`src/rtl/stopwatch_pkg.sv`:
```
// stopwatch_pkg
// Shared definitions for the stopwatch lap/mode controller:
//   - state_t      : controller state encoding (3-bit)
//   - LAP_W        : lap record width, packed {mm[7:0], ss[7:0], ms[3:0]} in BCD
//   - MS/SS/MM_LSB : field offsets inside a lap record
//   - SRC_*        : disp_src codes (live / split / recall)
//   - pack_lap()   : builds a lap record from the three BCD fields
package stopwatch_pkg;

  localparam int LAP_W  = 20;

  localparam int MS_LSB = 0;
  localparam int SS_LSB = 4;
  localparam int MM_LSB = 12;

  typedef enum logic [2:0] {
    ST_IDLE   = 3'd0,
    ST_RUN    = 3'd1,
    ST_SPLIT  = 3'd2,
    ST_HALT   = 3'd3,
    ST_RECALL = 3'd4
  } state_t;

  localparam logic [1:0] SRC_LIVE   = 2'd0;
  localparam logic [1:0] SRC_SPLIT  = 2'd1;
  localparam logic [1:0] SRC_RECALL = 2'd2;

  function automatic logic [LAP_W-1:0] pack_lap(input logic [7:0] mm,
                                                input logic [7:0] ss,
                                                input logic [3:0] ms);
    return {mm, ss, ms};
  endfunction

endpackage

```
`src/rtl/stopwatch_lap_ctrl_if.sv`:
```
// stopwatch_lap_ctrl_if
// Bundles the controller's button inputs, live time inputs and all of its
// counter-control / display outputs.
//   master : the environment side (drives buttons and live time)
//   slave  : the controller side (drives clear/count/stop, display, lap status)
// Parameter LAPS sizes lap_cnt ($clog2(LAPS+1)) and lap_idx ($clog2(LAPS)).
interface stopwatch_lap_ctrl_if #(
  parameter int LAPS = 4
);
  localparam int CNT_W = $clog2(LAPS + 1);
  localparam int IDX_W = (LAPS > 1) ? $clog2(LAPS) : 1;

  logic             btn_ss;
  logic             btn_lap;
  logic [7:0]       q_mm;
  logic [7:0]       q_ss;
  logic [3:0]       q_ms;
  logic             clear;
  logic             count;
  logic             stop;
  logic [7:0]       disp_mm;
  logic [7:0]       disp_ss;
  logic [3:0]       disp_ms;
  logic [1:0]       disp_src;
  logic [CNT_W-1:0] lap_cnt;
  logic [IDX_W-1:0] lap_idx;
  logic             lap_full;

  modport master (
    output btn_ss, btn_lap, q_mm, q_ss, q_ms,
    input  clear, count, stop, disp_mm, disp_ss, disp_ms,
           disp_src, lap_cnt, lap_idx, lap_full
  );

  modport slave (
    input  btn_ss, btn_lap, q_mm, q_ss, q_ms,
    output clear, count, stop, disp_mm, disp_ss, disp_ms,
           disp_src, lap_cnt, lap_idx, lap_full
  );

endinterface

```
`src/rtl/lap_store.sv`:
```
// lap_store
// LAPS x LAP_W register file holding captured lap times.
//   clk   : clock
//   we    : write enable, write happens on the rising edge
//   waddr : write address
//   wdata : lap record to write
//   raddr : read address (asynchronous read)
//   rdata : lap record at raddr
// Contents have no reset; the controller never reads a slot it has not written.
module lap_store #(
  parameter int LAPS  = 4,
  parameter int LAP_W = 20,
  parameter int AW    = 2
) (
  input  logic             clk,
  input  logic             we,
  input  logic [AW-1:0]    waddr,
  input  logic [LAP_W-1:0] wdata,
  input  logic [AW-1:0]    raddr,
  output logic [LAP_W-1:0] rdata
);

  logic [LAP_W-1:0] mem [LAPS];

  always_ff @(posedge clk) begin
    if (we) mem[waddr] <= wdata;
  end

  assign rdata = mem[raddr];

endmodule

```
`src/rtl/stopwatch_lap_ctrl.sv`:
```
// stopwatch_lap_ctrl
// Two-button stopwatch mode controller (start/stop + lap/reset).
//   clk, reset_n : system clock, asynchronous active-low reset
//   bus.btn_ss   : start/stop press pulse
//   bus.btn_lap  : lap/reset press pulse
//   bus.q_*      : live BCD time from the counter
//   bus.clear    : one-cycle counter clear (also held during reset)
//   bus.count    : counter enable, bus.stop = ~count
//   bus.disp_*   : time shown on the display, bus.disp_src selects its origin
//   bus.lap_cnt / lap_idx / lap_full : lap store status and recall pointer
module stopwatch_lap_ctrl #(
  parameter int LAPS  = 4,
  parameter int LAP_W = stopwatch_pkg::LAP_W
) (
  input  logic                 clk,
  input  logic                 reset_n,
  stopwatch_lap_ctrl_if.slave  bus
);
  import stopwatch_pkg::*;

  localparam int CNT_W = $clog2(LAPS + 1);
  localparam int IDX_W = (LAPS > 1) ? $clog2(LAPS) : 1;

  state_t           state, state_nxt;
  logic [CNT_W-1:0] lap_cnt, lap_cnt_nxt;
  logic [IDX_W-1:0] lap_idx, lap_idx_nxt;
  logic [LAP_W-1:0] split_q, split_nxt;
  logic [LAP_W-1:0] disp_q, disp_nxt;
  logic [LAP_W-1:0] live, rdata;
  logic [1:0]       src_q, src_nxt;
  logic             clear_q, clear_nxt;
  logic             count_q, full_q;
  logic             we;
  logic             ss_press, lap_press;

  // Start/stop wins over lap when both arrive in the same cycle.
  assign ss_press  = bus.btn_ss;
  assign lap_press = bus.btn_lap & ~bus.btn_ss;
  assign live      = pack_lap(bus.q_mm, bus.q_ss, bus.q_ms);

  // The store is written only on a RUN capture with free space; the read port
  // follows the next recall index so the display shows the lap on the same
  // edge that selects it.
  lap_store #(
    .LAPS  (LAPS),
    .LAP_W (LAP_W),
    .AW    (IDX_W)
  ) u_store (
    .clk   (clk),
    .we    (we),
    .waddr (lap_cnt[IDX_W-1:0]),
    .wdata (live),
    .raddr (lap_idx_nxt),
    .rdata (rdata)
  );

  // Next-state and next-output decode; every output register below loads the
  // value derived here so all outputs change on the edge that sees the press.
  always_comb begin
    state_nxt   = state;
    lap_cnt_nxt = lap_cnt;
    lap_idx_nxt = lap_idx;
    split_nxt   = split_q;
    clear_nxt   = 1'b0;
    we          = 1'b0;
    case (state)
      ST_IDLE: begin
        if (ss_press)       state_nxt = ST_RUN;
        else if (lap_press) clear_nxt = 1'b1;
      end
      ST_RUN: begin
        if (ss_press) state_nxt = ST_HALT;
        else if (lap_press) begin
          state_nxt = ST_SPLIT;
          split_nxt = live;
          if (lap_cnt < CNT_W'(LAPS)) begin
            we          = 1'b1;
            lap_cnt_nxt = lap_cnt + CNT_W'(1);
          end
        end
      end
      ST_SPLIT: begin
        if (ss_press)       state_nxt = ST_HALT;
        else if (lap_press) state_nxt = ST_RUN;
      end
      ST_HALT: begin
        if (ss_press) state_nxt = ST_RUN;
        else if (lap_press) begin
          if (lap_cnt != '0) begin
            state_nxt   = ST_RECALL;
            lap_idx_nxt = '0;
          end else begin
            state_nxt = ST_IDLE;
            clear_nxt = 1'b1;
          end
        end
      end
      ST_RECALL: begin
        if (ss_press) state_nxt = ST_HALT;
        else if (lap_press) begin
          if (CNT_W'(lap_idx) + CNT_W'(1) < lap_cnt) begin
            lap_idx_nxt = lap_idx + IDX_W'(1);
          end else begin
            state_nxt   = ST_IDLE;
            clear_nxt   = 1'b1;
            lap_cnt_nxt = '0;
            lap_idx_nxt = '0;
          end
        end
      end
      default: begin
        state_nxt = ST_IDLE;
        clear_nxt = 1'b1;
      end
    endcase

    case (state_nxt)
      ST_SPLIT: begin
        src_nxt  = SRC_SPLIT;
        disp_nxt = split_nxt;
      end
      ST_RECALL: begin
        src_nxt  = SRC_RECALL;
        disp_nxt = rdata;
      end
      default: begin
        src_nxt  = SRC_LIVE;
        disp_nxt = live;
      end
    endcase
  end

  // Controller state and registered outputs. clear is held high in reset
  // because the counter itself has no reset input.
  always_ff @(posedge clk or negedge reset_n) begin
    if (!reset_n) begin
      state   <= ST_IDLE;
      clear_q <= 1'b1;
      count_q <= 1'b0;
      src_q   <= SRC_LIVE;
      disp_q  <= '0;
      lap_cnt <= '0;
      lap_idx <= '0;
      full_q  <= 1'b0;
      split_q <= '0;
    end else begin
      state   <= state_nxt;
      clear_q <= clear_nxt;
      count_q <= (state_nxt == ST_RUN) || (state_nxt == ST_SPLIT);
      src_q   <= src_nxt;
      disp_q  <= disp_nxt;
      lap_cnt <= lap_cnt_nxt;
      lap_idx <= lap_idx_nxt;
      full_q  <= (lap_cnt_nxt == CNT_W'(LAPS));
      split_q <= split_nxt;
    end
  end

  assign bus.clear    = clear_q;
  assign bus.count    = count_q;
  assign bus.stop     = ~count_q;
  assign bus.disp_mm  = disp_q[MM_LSB +: 8];
  assign bus.disp_ss  = disp_q[SS_LSB +: 8];
  assign bus.disp_ms  = disp_q[MS_LSB +: 4];
  assign bus.disp_src = src_q;
  assign bus.lap_cnt  = lap_cnt;
  assign bus.lap_idx  = lap_idx;
  assign bus.lap_full = full_q;

endmodule

```
`src/flat_wrapper.sv`:
```
// flat-port wrapper written by rule: the top's interface ports become plain ports
module stopwatch_lap_ctrl_flat import stopwatch_pkg::*;
#(
  parameter int LAPS  = 4,
  parameter int LAP_W = stopwatch_pkg::LAP_W
)
  (clk, reset_n, bus_btn_ss, bus_btn_lap, bus_q_mm, bus_q_ss, bus_q_ms, bus_clear, bus_count, bus_stop, bus_disp_mm, bus_disp_ss, bus_disp_ms, bus_disp_src, bus_lap_cnt, bus_lap_idx, bus_lap_full);
  stopwatch_lap_ctrl_if #(.LAPS(LAPS)) bus_i ();
  input  logic clk;
  input  logic reset_n;
  input wire logic [$bits(bus_i.btn_ss)-1:0] bus_btn_ss;
  input wire logic [$bits(bus_i.btn_lap)-1:0] bus_btn_lap;
  input wire logic [$bits(bus_i.q_mm)-1:0] bus_q_mm;
  input wire logic [$bits(bus_i.q_ss)-1:0] bus_q_ss;
  input wire logic [$bits(bus_i.q_ms)-1:0] bus_q_ms;
  output wire logic [$bits(bus_i.clear)-1:0] bus_clear;
  output wire logic [$bits(bus_i.count)-1:0] bus_count;
  output wire logic [$bits(bus_i.stop)-1:0] bus_stop;
  output wire logic [$bits(bus_i.disp_mm)-1:0] bus_disp_mm;
  output wire logic [$bits(bus_i.disp_ss)-1:0] bus_disp_ss;
  output wire logic [$bits(bus_i.disp_ms)-1:0] bus_disp_ms;
  output wire logic [$bits(bus_i.disp_src)-1:0] bus_disp_src;
  output wire logic [$bits(bus_i.lap_cnt)-1:0] bus_lap_cnt;
  output wire logic [$bits(bus_i.lap_idx)-1:0] bus_lap_idx;
  output wire logic [$bits(bus_i.lap_full)-1:0] bus_lap_full;
  assign bus_i.btn_ss = bus_btn_ss;
  assign bus_i.btn_lap = bus_btn_lap;
  assign bus_i.q_mm = bus_q_mm;
  assign bus_i.q_ss = bus_q_ss;
  assign bus_i.q_ms = bus_q_ms;
  assign bus_clear = bus_i.clear;
  assign bus_count = bus_i.count;
  assign bus_stop = bus_i.stop;
  assign bus_disp_mm = bus_i.disp_mm;
  assign bus_disp_ss = bus_i.disp_ss;
  assign bus_disp_ms = bus_i.disp_ms;
  assign bus_disp_src = bus_i.disp_src;
  assign bus_lap_cnt = bus_i.lap_cnt;
  assign bus_lap_idx = bus_i.lap_idx;
  assign bus_lap_full = bus_i.lap_full;
  stopwatch_lap_ctrl #(.LAPS(LAPS), .LAP_W(LAP_W)) u_core (.clk(clk), .reset_n(reset_n), .bus(bus_i));
endmodule
```
`config.mk`:
```
export PLATFORM = ihp-sg13g2
export DESIGN_NAME = stopwatch_lap_ctrl_flat
export DESIGN_NICKNAME = d
export VERILOG_FILES = /design/src/rtl/stopwatch_pkg.sv /design/src/rtl/stopwatch_lap_ctrl_if.sv /design/src/rtl/lap_store.sv /design/src/rtl/stopwatch_lap_ctrl.sv /design/src/flat_wrapper.sv
export SDC_FILE = /design/constraint.sdc
export NUM_CORES = 1
export LEC_CHECK = 0
export CELL_PAD_IN_SITES_DETAIL_PLACEMENT = 0
export CELL_PAD_IN_SITES_GLOBAL_PLACEMENT = 1
export CORE_MARGIN = 25
export CORE_UTILIZATION = 35
export CTS_BUF_LIST = sg13g2_buf_16
export CTS_CLUSTER_DIAMETER = 40
export DETAILED_ROUTE_END_ITERATION = 8
export DONT_BUFFER_PORTS = 1
export PLACE_DENSITY = 0.71
export SYNTH_ARGS = -nofsm -noshare
export SYNTH_HDL_FRONTEND = slang
export SYNTH_HIERARCHICAL = 1
export SYNTH_SLANG_ARGS = --single-unit
```
`constraint.sdc`:
```
create_clock -name clk -period 1.9 [get_ports clk]
set_input_delay 0.38 -clock clk [delete_from_list [all_inputs] [get_ports clk]]
set_output_delay 0.38 -clock clk [all_outputs]
set_load 0.02 [all_outputs]
```
Word level (Yosys, flattened, before mapping)
Memory sizes are Yosys's and may differ from the RTL's.
Index checks and enable logic that the tools add are counted.
W data, S select, Z words.
{"block": "classes", "addsub": 3, "n_lt_le_gt_ge": 2, "n_eq_ne": 8, "mux": 46, "n_bitwise": 3, "reduce_logical": 4}
{"op": "$mux W20", "n": 3}
{"op": "$mux W3", "n": 17}
{"op": "$pmux W20 S2", "n": 1}
{"op": "$pmux W3 S5", "n": 1}
{"op": "$mux W1", "n": 14}
{"op": "$mux W2", "n": 6}
{"op": "$eq A3 B2 Y1 const B", "n": 3}
{"op": "$eq A3 B3 Y1 const B", "n": 3}
{"op": "$pmux W2 S2", "n": 2}
{"op": "$eq A3 B1 Y1 const B", "n": 2}
{"op": "$pmux W3 S2", "n": 1}
{"op": "$pmux W1 S4", "n": 1}
{"op": "$add A2 B1 Y3 const B", "n": 1}
{"op": "$add A3 B1 Y3 const B", "n": 1}
{"op": "$logic_not A3 Y1", "n": 1}
{"op": "$lt A3 B3 Y1", "n": 1}
{"op": "$lt A3 B3 Y1 const B", "n": 1}
{"op": "$reduce_bool A3 Y1", "n": 1}
{"op": "$add A2 B1 Y2 const B", "n": 1}
{"op": "$not A1 Y1", "n": 2}
{"op": "$reduce_or A2 Y1", "n": 1}
{"op": "$and A1 B1 Y1", "n": 1}
{"op": "$logic_or A1 B1 Y1", "n": 1}
{"block": "totals", "reg_bits": 53, "mem_bits_rw": 80, "input_bits": 24, "output_inout_bits": 31, "word_cells": 76, "memories": 1}
{"memory": "u_core.u_store.mem", "depth": 4, "width": 20, "read_ports": 1, "rd_ports_with_merged_regs": 0, "write_ports": 1, "line": "lap_store.sv:23", "source": "logic [LAP_W-1:0] mem [LAPS];"}

Logic depth before layout (Yosys ltp)
{"block": "logic_depth", "word_depth": 8, "mapped_depth": 14, "mapped_depth_nobuf": 10}

By module
Netlist, hierarchy kept.
{"mod": "lap_store", "instances": 1, "cells_each": 200, "area_each_um2": 6423.0, "seq_area_each_um2": 3919.1}
{"mod": "stopwatch_lap_ctrl", "instances": 1, "cells_each": 259, "area_each_um2": 4788.2, "seq_area_each_um2": 2547.4}

Worst setup path before layout
Ideal clock, no wire load.
{"block": "synth_path", "path_kind": "register -> register", "start": "register u_core.lap_cnt[1], in the netlist u_core/bus.lap_cnt[1]", "end": "register u_core.disp_q[1]", "setup_time_ps": 125, "arrival_ps": 1750, "required_ps": 1775, "slack_ps": 25, "stages_incl_launch_ff": 14, "path_buffers": 3, "synth_period_minus_slack_ps": 1875, "cell_sequence": "dfrbpq_1 -> nor2b_1 -> o21ai_1 -> a21oi_2 -> buf_2 -> nand2_1 -> o21ai_1 -> buf_1 -> buf_8 -> mux4_1 -> nor2b_1 -> nor2b_1 -> a221oi_1 -> o21ai_1"}
{"block": "synth_via", "elab_chain_len": 7, "elab_cells_between_ends": 20, "cone_classes": "1 x order compare; 2 x eq/ne; 15 x mux; 1 x reduce/logical; 1 x memory"}
{"element": "from (decl)", "line": "stopwatch_lap_ctrl.sv:25", "source": "logic [CNT_W-1:0] lap_cnt, lap_cnt_nxt;"}
{"element": "from (signal assigned)", "line": "stopwatch_lap_ctrl.sv:152", "source": "lap_cnt <= lap_cnt_nxt;"}
{"element": "$lt A3 B3 Y1 or $reduce_bool A3 Y1 (tied branches)", "line": "stopwatch_lap_ctrl.sv:101, stopwatch_lap_ctrl.sv:89"}
{"element": "$mux W2, on equally long branches", "line": "stopwatch_lap_ctrl.sv:101, stopwatch_lap_ctrl.sv:89"}
{"element": "$mux W2, on equally long branches", "line": "stopwatch_lap_ctrl.sv:100, stopwatch_lap_ctrl.sv:88"}
{"element": "$mux W2, on equally long branches", "line": "stopwatch_lap_ctrl.sv:99, stopwatch_lap_ctrl.sv:87"}
{"element": "$pmux W2 S2 (*)", "line": "stopwatch_lap_ctrl.sv:66", "source": "case (state)"}
{"element": "named net u_core.lap_idx_nxt[0]", "line": "stopwatch_lap_ctrl.sv:26", "source": "logic [IDX_W-1:0] lap_idx, lap_idx_nxt;"}
{"element": "$mem_v2 Z4 W20 (*)"}
{"element": "named net u_core.rdata[1]", "line": "stopwatch_lap_ctrl.sv:29", "source": "logic [LAP_W-1:0] live, rdata;"}
{"element": "$pmux W20 S2 (*)", "line": "stopwatch_lap_ctrl.sv:117", "source": "case (state_nxt)"}
{"element": "named net u_core.disp_nxt[1]", "line": "stopwatch_lap_ctrl.sv:28", "source": "logic [LAP_W-1:0] disp_q, disp_nxt;"}
{"element": "to (signal assigned)", "line": "stopwatch_lap_ctrl.sv:151", "source": "disp_q <= disp_nxt;"}
{"element": "to (decl)", "line": "stopwatch_lap_ctrl.sv:28"}
Mark *: on every way through the listed nets, which the timed path passes. The rest lies on a longest branch.

Worst setup path in the final report
{"block": "layout_path", "start": "register u_core.state[1]", "end": "register u_core.disp_q[11]"}
{"block": "layout_via", "elab_cells_between_ends": 22, "cone_classes": "6 x eq/ne; 14 x mux; 1 x reduce/logical; 1 x memory"}
{"element": "from (decl)", "line": "stopwatch_lap_ctrl.sv:24", "source": "state_t state, state_nxt;"}
{"element": "from (signal assigned)", "line": "stopwatch_lap_ctrl.sv:147", "source": "state <= state_nxt;"}
{"element": "$eq A3 B3 Y1 or $eq A3 B2 Y1 (tied branches)", "line": "stopwatch_lap_ctrl.sv:66"}
{"element": "$pmux W2 S2 (*)", "line": "stopwatch_lap_ctrl.sv:66"}
{"element": "named net u_core.lap_idx_nxt[0]", "line": "stopwatch_lap_ctrl.sv:26"}
{"element": "$mem_v2 Z4 W20 (*)"}
{"element": "named net u_core.rdata[11]", "line": "stopwatch_lap_ctrl.sv:29"}
{"element": "$pmux W20 S2 (*)", "line": "stopwatch_lap_ctrl.sv:117"}
{"element": "named net u_core.disp_nxt[11]", "line": "stopwatch_lap_ctrl.sv:28"}
Marks and branches as above.

==> results.py <==
metrics = {
    "global_routing": {
        "overflow": 0,
        "grt_pass1_vias": 4209,
        "track_usage_pct": 5.47,
        "grt_first_pass_wirelength_microns": 31600,
        "grt_max_degree": 53,
        "antenna_found_initial": 0,
    },
    "floorplanning": {
        "die-area_sq_um": 52400,
        "fp.dieW_microns": 229,
        "num_rows": 46,
        "die_y_microns": 229,
        "coreArea_sq_um": 31000,
        "pin_count": 55,
        "taps": 0,
        "initial_utilization_pct": 36.2,
    },
    "clock_tree": {
        "clk_latency_ns": 0.29,
        "numCtsBuffers": 49,
        "h-tree-depth": 5,
        "clkTransAtPathRegs_ns": 0.02,
        "cts_tree": "built",
        "cts.sinks": 132,
        "cts_root_buf": "buf_16",
        "cts_buffer_depth": 3,
    },
    "layout": {
        "final_cells": 613,
        "final_net_count": 635,
        "drive_gt1_share_pct": 13.2,
        "utilization_pct": 45.5,
        "multi_input_area_sq_um": 4160,
        "seqCellArea_sq_um": 6470,
        "fillCellCount": 1699,
        "area_growth_pct": 25.6,
        "insertedDiodeCount": 0,
    },
    "job": {
        "max_cap_violations": 0,
    },
    "power_and_ir_drop": {
        "p_per_area_nw_per_um2": 900,
        "ir_drop_mv": 5.88,
        "p_leak_nw": 1180,
    },
    "min_path": {
        "worstHoldPathType": "in2reg",
        "min_path_cells": 1,
        "min-delay-start": "bus_btn_ss",
        "holdPathEnd": "u_core/bus.disp_src[1]",
    },
    "routing": {
        "route.metal3.wl_microns": 9230,
        "drtIter0Drc": 138,
        "wirelength_microns": 20800,
        "avgRoutedWirePerCell_microns": 34.0,
        "vias": 3843,
        "wl_metal2_microns": 11400,
        "viasPerCell": 6.27,
        "route.detailed.drc": 0,
        "metal4_length_microns": 191,
        "ant_nets": 0,
        "first_pass_iters": 4,
    },
    "setup_path": {
        "endpoint_kind": "flop",
        "crit_chain": "nor2_2 > nand2_2 > a21oi_2 > nand2_1 > o21ai_1 > buf_8 > buf_4 > mux4_1 > nor2b_1 > nor2b_1 > a221oi_1 > o21ai_1",
        "reg2reg_from": "u_core/state[1]",
        "crit_fanout": 7,
        "max_stage_delay_ns": 0.23,
        "slowest_stage": "dfrbpq_1",
        "r2r.worst_path.cells": 12,
        "crit_path_start_kind": "flop",
        "rrSetupSlack_ns": 0.13,
        "crit_type": "reg2reg",
        "timing.rr.end": "u_core/disp_q[11]",
        "cp.arrival_ns": 1.92,
        "crit_required_ns": 2.05,
    },
    "timing": {
        "final_max_slew_viol_count": 0,
        "finClkSkew_ns": 0.00424,
        "worst_pin_slew_ns": 0.280,
        "final.period_utilization_pct": 93.1,
        "fmax_ghz": 0.565,
        "fin_crit_ns": 1.77,
        "setup_violations": 0,
        "slew_headroom_pct": 88.8,
        "drv_fanout": 1,
        "hold_viol_final": 0,
    },
    "placement": {
        "portBuffers": 0,
        "dpl.hpwl_microns": 14600,
        "dp.cells": 554,
        "routabilityCongestion": 0.495,
    },
    "synthesis": {
        "synth_area_leader_cell": "dfrbpq_1",
        "synthesis.instances": 459,
        "synth_area_sq_um": 11200,
        "ys_seq_area_share_pct": 57.7,
        "synth_cell_type_count": 33,
        "yosysWarnings": 5,
        "yosys.area.top_type_share_pct": 57.7,
        "avgSynthCellArea_sq_um": 24.4,
        "ys_top_cells_by_area": "dfrbpq_1 (58%), mux2_1 (17%), mux4_1 (6.8%)",
        "synth-seq-cells": 132,
    },
    "run_status": {
        "status": "finished, violations left",
        "failed_checks": "max-fanout violations",
    },
}
metal layers:
metal   track usage (%)  share of wire, %  vias to the layer above
Metal2             13.5                55                     1800
Metal1                -                 -                     2004
Metal3             8.87                44                       39
Metal4                0              0.92                        0
Metal5                0                 0                        -
registers in the layout (all words and copies together), names as in the netlist:
name	count
u_core/bus.lap_idx	2
u_core/state	2
u_core/bus.lap_cnt	3
u_core/bus.disp_src	2
u_core/bus.lap_full	1
u_core/bus.clear	1
u_core/u_store/mem	80
u_core/split_q	20
u_core/disp_q	20
u_core/bus.count	1
power breakdown:
part	switching, mW	internal (mW)
Clock	1.22	3.73
Sequential	0.475	5.38
Combinational	0.680	1.18
Total	2.38	10.3
kinds of logic (layout without fill, tap and decap cells):
family,count (synthesis),count (layout),share of synthesized area [%]
AOI/OAI and AO/OA,60,60,6.08
xor gates and xnor gates,2,2,0.259
buffers and inverters,57,132,5.16
and+or+nand+nor,85,85,7.44
muxes,122,122,23.3
other,1,80,0.0647
DFF,132,132,57.7
how the worst max path moves through the flow:
stage	from	depth (start not counted)	slack, ns	end
detailed placement	bus_btn_ss	12	0.005	u_core/disp_q[11]
global placement	bus_btn_ss	12	0.02	u_core/disp_q[11]
global route	u_core/bus.lap_cnt[2]	11	-0.01	u_core/disp_q[3]
CTS	u_core/bus.lap_cnt[0]	12	0.06	u_core/disp_q[11]
floorplan	u_core/bus.lap_cnt[1]	13	0.03	u_core/disp_q[1]
finish	u_core/state[1]	12	0.13	u_core/disp_q[11]
layout make-up:
cell class	count	share of cell area, %
inverters	26	1.01
clock buffers	49	15.8
repair buffers	53	3.42
flip-flops and latches	132	46.0
tie cells	80	4.12
multi-input cells	269	29.5
clock inverters	4	0.155
critical path: cells and delay by family, from the launching register on:
kind | cells | cell delay, ns
AOI/OAI and AO/OA | 4 | 0.46
buffers and inverters | 2 | 0.28
DFF | 1 | 0.23
muxes | 1 | 0.22
and+or+nand+nor | 5 | 0.44
per-stage QoR:
step | TNS [ns] | instance area [sq um] | setup WS [ns] | power (mW) | hold slack [ns]
global route | -0.0429 | 14100 | -0.0144 | 13.1 | 0.146
finish | 0 | 14100 | 0.132 | 12.7 | 0.156
CTS | 0 | 14000 | 0.0640 | 12.7 | 0.152
detailed placement | 0 | 11800 | 0.00477 | 7.72 | 0.309
global placement | 0 | 11800 | 0.0160 | 7.66 | 0.308
floorplan | 0 | 11800 | 0.0251 | 7.30 | 0.299
Yosys cell counts (all sizes together):
| master | n |
|---|---|
| dfrbpq | 132 |
| mux2 | 102 |
| nor2b | 45 |
| buf | 31 |
| o21ai | 27 |
| inv | 26 |
| a221oi | 21 |
| mux4 | 20 |
| a21oi | 8 |
| nand2b | 8 |
| nor2 | 7 |
| nand2 | 5 |
| nand3 | 5 |
| nand3b | 4 |
| nor3 | 4 |
| a21o | 3 |
| and2 | 2 |
| nor4 | 2 |
| a22oi | 1 |
| nand4 | 1 |
| or2 | 1 |
| or3 | 1 |
| tiehi | 1 |
| xnor2 | 1 |
| xor2 | 1 |
repair_timing:
item | in CTS | in global routing
hold buffers | 0 | 0
gates resized for setup | 0 | 6
setup endpoints to repair | 0 | 20
endpoints found under the hold margin | 0 | 0
setup buffers | 0 | 6
layout by cell type, fill, tap and decap left out, types with 5 or more instances in the layout:
master	netlist	final
a21oi_1	6	6
a221oi_1	21	21
buf_1	12	36
buf_16	0	49
buf_2	3	10
dfrbpq_1	132	129
inv_1	26	30
mux2_1	102	102
mux4_1	20	20
nand2b_1	6	6
nand3_1	5	5
nor2_1	5	5
nor2b_1	45	45
o21ai_1	27	27
tiehi	1	80
Note: power is estimated with default switching activity, not from simulation.
